File: src/rtl/alu_controller.sv
// alu_controller: sequencing front end for the combinational ALU.
// Accepts one request at a time, holds the ALU inputs for a multicycle
// settle window, captures result/flags and owns the architectural flags
// register that feeds the ALU's FlagsIn.
//
//   state | meaning
//   IDLE  | ready for a request; ALU inputs hold the last operation
//   EXEC  | ALU inputs stable, settle counter running down to capture
//   RESP  | result and flags presented until the consumer takes them
module alu_controller #(
    parameter int L          = 16,
    parameter int P          = 0,
    parameter int ExecCycles = 2
) (
    input  logic         Clock,
    input  logic         nReset,
    input  logic         ReqValid,
    output logic         ReqReady,
    input  logic [P:0]   ReqOp,
    input  logic [L-1:0] ReqA,
    input  logic [L-1:0] ReqB,
    output logic         RspValid,
    input  logic         RspReady,
    output logic [L-1:0] RspR,
    output logic [L-1:0] RspFlags,
    input  logic         FlagsClear,
    output logic [L-1:0] Flags,
    output logic [P:0]   AluOperation,
    output logic [L-1:0] AluA,
    output logic [L-1:0] AluB,
    output logic [L-1:0] AluFlagsIn,
    input  logic [L-1:0] AluR,
    input  logic [L-1:0] AluFlagsOut,
    output logic         Busy
);

    typedef enum logic [1:0] {
        IDLE = 2'd0,
        EXEC = 2'd1,
        RESP = 2'd2
    } stateT;

    // Low four bits are the ALU-owned flags; the rest pass through untouched.
    localparam logic [L-1:0] AluFlagMask = {{(L-4){1'b0}}, 4'hF};
    localparam logic [3:0]   SettleLoad  = 4'(ExecCycles - 1);

    stateT      state;
    stateT      stateNext;
    logic [3:0] settleCount;
    logic       legalOp;
    logic       accept;
    logic       capture;
    logic       respDone;

    // Only ops 0 and 1 exist; with a 1-bit op field every encoding is legal.
    if (P == 0) begin : gOpOneBit
        assign legalOp = 1'b1;
    end else begin : gOpWide
        assign legalOp = (ReqOp[P:1] == '0);
    end

    assign ReqReady   = (state == IDLE);
    assign RspValid   = (state == RESP);
    assign Busy       = (state != IDLE);
    assign AluFlagsIn = Flags;

    // State register.
    always_ff @(posedge Clock or negedge nReset) begin
        if (!nReset) begin
            state <= IDLE;
        end else begin
            state <= stateNext;
        end
    end

    // Next-state decode and the per-cycle control strobes.
    always_comb begin
        stateNext = state;
        accept    = 1'b0;
        capture   = 1'b0;
        respDone  = 1'b0;
        case (state)
            IDLE: begin
                if (ReqValid) begin
                    accept    = 1'b1;
                    stateNext = legalOp ? EXEC : RESP;
                end
            end
            EXEC: begin
                if (settleCount == 4'd0) begin
                    capture   = 1'b1;
                    stateNext = RESP;
                end
            end
            RESP: begin
                if (RspReady) begin
                    respDone  = 1'b1;
                    stateNext = IDLE;
                end
            end
            default: stateNext = IDLE;
        endcase
    end

    // ALU input latches and settle counter; ALU inputs change only on accept.
    always_ff @(posedge Clock or negedge nReset) begin
        if (!nReset) begin
            AluOperation <= '0;
            AluA         <= '0;
            AluB         <= '0;
            settleCount  <= 4'd0;
        end else begin
            if (accept) begin
                AluOperation <= ReqOp;
                AluA         <= ReqA;
                AluB         <= ReqB;
                settleCount  <= SettleLoad;
            end else if (state == EXEC && !capture) begin
                settleCount <= settleCount - 4'd1;
            end
        end
    end

    // Response capture. An illegal op answers with zero and the current flags.
    always_ff @(posedge Clock or negedge nReset) begin
        if (!nReset) begin
            RspR     <= '0;
            RspFlags <= '0;
        end else begin
            if (accept && !legalOp) begin
                RspR     <= '0;
                RspFlags <= Flags;
            end else if (capture) begin
                RspR     <= AluR;
                RspFlags <= AluFlagsOut;
            end
        end
    end

    // Architectural flags: sticky history from the ALU, low bits clearable.
    always_ff @(posedge Clock or negedge nReset) begin
        if (!nReset) begin
            Flags <= '0;
        end else begin
            if (capture) begin
                Flags <= FlagsClear ? (AluFlagsOut & ~AluFlagMask) : AluFlagsOut;
            end else if (FlagsClear) begin
                Flags <= Flags & ~AluFlagMask;
            end
        end
    end

endmodule

File: config.mk
export PLATFORM = ihp-sg13g2
export DESIGN_NAME = alu_controller
export DESIGN_NICKNAME = d
export VERILOG_FILES = /design/src/rtl/alu_controller.sv
export SDC_FILE = /design/constraint.sdc
export NUM_CORES = 1
export LEC_CHECK = 0
export BUFFER_PORTS_ARGS = -buffer_cell sg13g2_buf_4
export CORE_ASPECT_RATIO = 2
export CORE_MARGIN = 30
export CORE_UTILIZATION = 50
export CTS_CLUSTER_SIZE = 5
export DETAILED_ROUTE_END_ITERATION = 12
export PLACE_DENSITY = 0.85
export SKIP_CTS_REPAIR_TIMING = 1
export SLEW_MARGIN = 40
export SYNTH_ARGS = -nofsm -noshare
export SYNTH_HDL_FRONTEND = slang
export SYNTH_SLANG_ARGS = --single-unit
File: constraint.sdc
create_clock -name Clock -period 1.7 [get_ports Clock]
set_input_delay 0.34 -clock Clock [delete_from_list [all_inputs] [get_ports Clock]]
set_output_delay 0.34 -clock Clock [all_outputs]
set_load 0.005 [all_outputs]
# [Yosys cells after proc, flatten, opt, wreduce, memory -nomap -nowiden]
# Index checks and enable logic that the tools add are counted.
[totals] regBits=87 wordCells=36 inputBits=70
[op_classes] add_sub_neg=1 mux=13 n_reduce_logical=8 eq_ne=5
[ops] op="16-bit two-way mux" count=1
[ops] op="4-bit two-way mux" count=4
[ops] op="2-bit two-way mux" count=3
[ops] op="2-bit one-hot mux with 3 select lines" count=1
[ops] op="2-bit nonzero test" count=3
[ops] op="4-bit zero test" count=1
[ops] op="1-bit two-way mux" count=4
[ops] op="2-bit != test (second input constant)" count=2
[ops] op="4-bit by 1-bit subtractor with 4-bit output (second input constant)" count=1
[ops] op="3-bit AND reduction" count=1
[ops] op="2-bit by 1-bit == test with 1-bit output (second input constant)" count=1
[ops] op="2-bit == test (second input constant)" count=1
[ops] op="2-bit zero test" count=1
[ops] op="2-bit by 1-bit != test with 1-bit output (second input constant)" count=1
[ops] op="1-bit logical AND" count=1
[ops] op="1-bit zero test" count=1

# [Longest topological paths before layout]
[logic_depth] word_depth=7 mapped_depth=4

# [Worst setup path after synthesis]
# Ideal clock, no wire load.
[synth_path] path_type="register to register" from="register settleCount[0]" to="register Flags[10] (netlist: AluFlagsIn[10])" setup_slack_ns=0.684 path_stages_with_launch=5 synth_period_minus_slack_ns=1.016 t_arrival_ns=0.898 setup_ns=0.118 cell_sequence="dfrbpq_1 nor4_2 nand2_2 buf_8 mux2_1"
[synth_between] elab_chain_len=3
[synth_rtl] element="start, declared" line="49" text="logic [3:0] settleCount;"
[synth_rtl] element="start signal, assigned" line="117" text="settleCount <= SettleLoad;"
[synth_rtl] element="start signal, assigned" line="119" text="settleCount <= settleCount - 4'd1;"
[synth_rtl] element="4-bit zero test" line="90" text="if (settleCount == 4'd0) begin"
[synth_rtl] element="1-bit two-way mux" line="90"
[synth_rtl] element="1-bit two-way mux" line="82" text="case (state)"
[synth_rtl] element="end signal, assigned" line="146" text="Flags <= FlagsClear ? (AluFlagsOut & ~AluFlagMask) : AluFlagsOut;"
[synth_rtl] element="end signal, assigned" line="148" text="Flags <= Flags & ~AluFlagMask;"
[synth_rtl] element="end, declared" line="27" text="output logic [L-1:0] Flags,"
# No other way between the ends.
# A chain may end at the register's enable or synchronous reset.

# [Final worst setup path]
[layout_path] from="register state[0]" to="register AluB[13]"
[layout_between] elab_chain_len=2
[layout_rtl] element="start, declared" line="47" text="stateT state;"
[layout_rtl] element="start signal, assigned" line="72" text="state <= stateNext;"
[layout_rtl] element="2-bit zero test" line="82"
[layout_rtl] element="1-bit two-way mux" line="82"
[layout_rtl] element="end signal, assigned" line="116" text="AluB <= ReqB;"
[layout_rtl] element="end, declared" line="30" text="output logic [L-1:0] AluB,"
# No other way between the ends.

==> metrics.md <==
| Metric | Value |
|---|---|
| CP max stage delay | `0.25 ns` |
| Commonest non-fill, non-tap cells in the layout | `169 x buf_4, 87 x dfrbpq_1, 72 x mux2_1, 28 x buf_1, 16 x buf_16` |
| Failing checks | `max-fanout violations` |
| Number of buffers created by CTS | `17` |
| Worst EP required | `1.87 ns` |
| CP bufs+invs | `2` |
| Routed wire length | `16.3 mm` |
| Diode count | `0` |
| Core footprint | `12200 µm²` |
| DR WL Metal3 | `7.16 mm` |
| IO Port Bufs | `169` |
| Syn_nets | `304` |
| Crit path launch | `state[0]$_DFFE_PN0P_` |
| F_max | `745 MHz` |
| Power Dens Cells | `986 nW/µm²` |
| RSZ-0062 raised after global routing | `no` |
| Rows | `41` |
| Sequential share of the synthesized area | `0.676` |
| Top Family by Delay on Critical Path | `simple AND/OR/NAND/NOR gates` |
| Endpoints failing setup | `0` |
| Vias | `2423` |
| Max-fanout violation count | `1` |
| CTS H-Tree Depth | `4` |
| Critical Path AT | `1.52 ns` |
| Minimum clock period | `1.34 ns` |
| Static leakage | `274 nW` |
| Clk sinks | `87` |
| P_sw | `0.00198 W` |
| Share of cells above drive strength 1 | `0.448` |
| Vias in the first global route | `2699` |
| Reg2reg setup slack | `0.36 ns` |
| Non-Filler Instances | `435` |
| Ys Warns | `1` |
| Peak VDD IR | `0.00576 V` |
| Clock power frac | `0.217` |
| Clock-pin transition on the worst setup and hold timing paths | `0.03 ns` |
| Top Ports | `170` |
| Cell depth of the worst setup path | `5` |
| Sequential Power Share | `0.484` |
| Initial DRC count | `119` |
| Setup CP Type | `reg2reg` |
| P&R area growth vs syn | `50.9%` |
| CP Cell Sequence | `nor2_1 -> nand2_1 -> buf_2 -> buf_1 -> mux2_1` |
| Place WS | `0.351 ns` |
| Hpwl dp | `14.1 mm` |
| RD Place Congestion | `0.586` |
| Syn_area_per_cell | `27.0 µm²` |
| Post-DR wirelength/cell | `37.6 µm` |
| Largest net degree at the start of global routing | `17` |
| Total grt overflow | `0` |
| Clock skew | `0.00414 ns` |
| Clock Tree Buf Depth | `2` |
| Die width | `139 µm` |
| Residual DRC | `0` |
| Gr usage total | `0.0747` |
| Run status | `finished with violations` |
| Distinct cells, synth | `22` |
| Syn Inst Count | `234` |
| Max_cap viols | `0` |
| Worst R2R Start | `state[0]$_DFFE_PN0P_` |
| Switching Fraction | `0.211` |
| Max Used Layer | `Metal4` |
| Most common cell after layout, fill and taps aside | `buf_4` |
| Hold_sp | `FlagsClear` |
| Initial antenna violation count | `0` |
| Hold Slack | `0.184 ns` |
| Metal2 WL | `8.87 mm` |
| Filler cells | `444` |
| Max Transition Viols Final | `0` |
| Internal power | `0.00741 W` |
| Placed Cells | `409` |
| Worst path slowest cell | `nand2_1` |
| Flops & latches, synth | `87` |
| Root Buffer | `buf_8` |
| Hold Fails Final Rpt | `0` |
| Post-route clock period utilization | `0.790` |
| Final Net Count | `498` |
| Hold Path Stages | `2` |
| Worst hold path type | `in2reg` |
| Clock latency on the worst-skew pair | `0.29 ns` |
| R2R depth | `5` |
| First-pass GRT wire length | `23.4 mm` |
| Worst Slack Setup Final | `0.357 ns` |
| Placed Area | `8720 µm²` |
| Tap Cells | `0` |
| Starting Density | `0.517` |
| Max-Slew Margin vs Limit | `0.889` |
| CTS tree | `done` |
| Post-route cell area | `9520 µm²` |
| Die Ht | `219 µm` |
| Die area | `30500 µm²` |
| Critical path peak fanout | `8` |
| DRT Pass-1 Iters | `4` |
| Via/cell ratio | `5.57` |
| Combinational power share | `0.299` |
| Worst setup SP type | `register` |
| Worst-Margin Slew | `0.279 ns` |
| Critical Path End Type | `register` |
| Setup TNS | `0 ns` |
| DRT antenna net count | `0` |
| Metal4 WL | `312 µm` |
| Synthesized area | `6310 µm²` |
## power groups by stage
| stage | clock [W] | sequential [W] | combinational, W |
|---|---|---|---|
| 6_report | 0.00204 | 0.00454 | 0.00281 |
| 5_1_grt | 0.00214 | 0.00464 | 0.00303 |
| 4_1_cts | 0.00207 | 0.00457 | 0.00288 |
| 3_5_place_dp | 0 | 0.00458 | 0.00286 |
| 3_3_place_gp | 0 | 0.00453 | 0.00278 |
| 2_1_floorplan | 0 | 0.00444 | 0.00121 |
## state kept, by name, summed over array words and instances (netlist names)
name          cells
AluA             16
AluB             16
AluFlagsIn       16
RspFlags         16
RspR             16
settleCount       4
state             2
AluOperation      1
## Yosys cell counts
master	instances	share of area
a21oi_1	7	0.010
a22oi_1	1	0.0017
and2_1	1	0.0014
buf_1	18	0.021
buf_4	3	0.0069
buf_8	4	0.015
dfrbpq_1	87	0.68
inv_1	5	0.0043
mux2_1	72	0.21
mux2_2	1	0.0032
nand2_1	5	0.0058
nand2_2	1	0.0017
nand2b_1	2	0.0029
nand3_1	4	0.0058
nor2_1	2	0.0023
nor2b_1	1	0.0014
nor3_1	2	0.0029
nor4_2	1	0.0035
o21ai_1	13	0.019
or2_2	1	0.0017
or4_1	1	0.0023
or4_2	2	0.0052
## area by class of cell
type | instances | area (µm²) | area share
sequential | 87 | 4260 | 0.448
inverter | 5 | 27.2 | 0.00286
clock inverter | 9 | 49.0 | 0.00514
multi-input combinational | 117 | 1750 | 0.184
timing repair buffer | 200 | 2680 | 0.282
clock buffer | 17 | 749 | 0.0787
## worst paths after layout
path                                              to
min in group asynchronous       AluB[10]$_DFFE_PN0P_
setup reg to reg                AluB[13]$_DFFE_PN0P_
setup / recovery                AluB[13]$_DFFE_PN0P_
hold reg to reg              RspFlags[2]$_DFFE_PN0P_
max in group asynchronous  AluFlagsIn[9]$_DFFE_PN0P_
hold / removal             AluFlagsIn[0]$_DFFE_PN0P_
## routing by layer
layer	up-vias	global-route usage
Metal1	1284	-
Metal2	1088	0.193
Metal3	51	0.115
Metal4	0	0
Metal5	-	0
## cells by family (layout without fill, tap and decap cells)
logic type,after synthesis,after routing,synth area share
buffers and inverters,30,231,0.0469
muxes,73,73,0.210
AOI/OAI and AO/OA,21,21,0.0305
and+or+nand+nor,23,23,0.0368
DFF,87,87,0.676
## metrics by stage
stage          total power, W   util
5_1_grt               0.00982  0.780
6_report              0.00939  0.780
4_1_cts               0.00952  0.780
3_3_place_gp          0.00731  0.715
2_1_floorplan         0.00566      -
3_5_place_dp          0.00744  0.715
No activity file was read; power rests on OpenSTA's default activity.
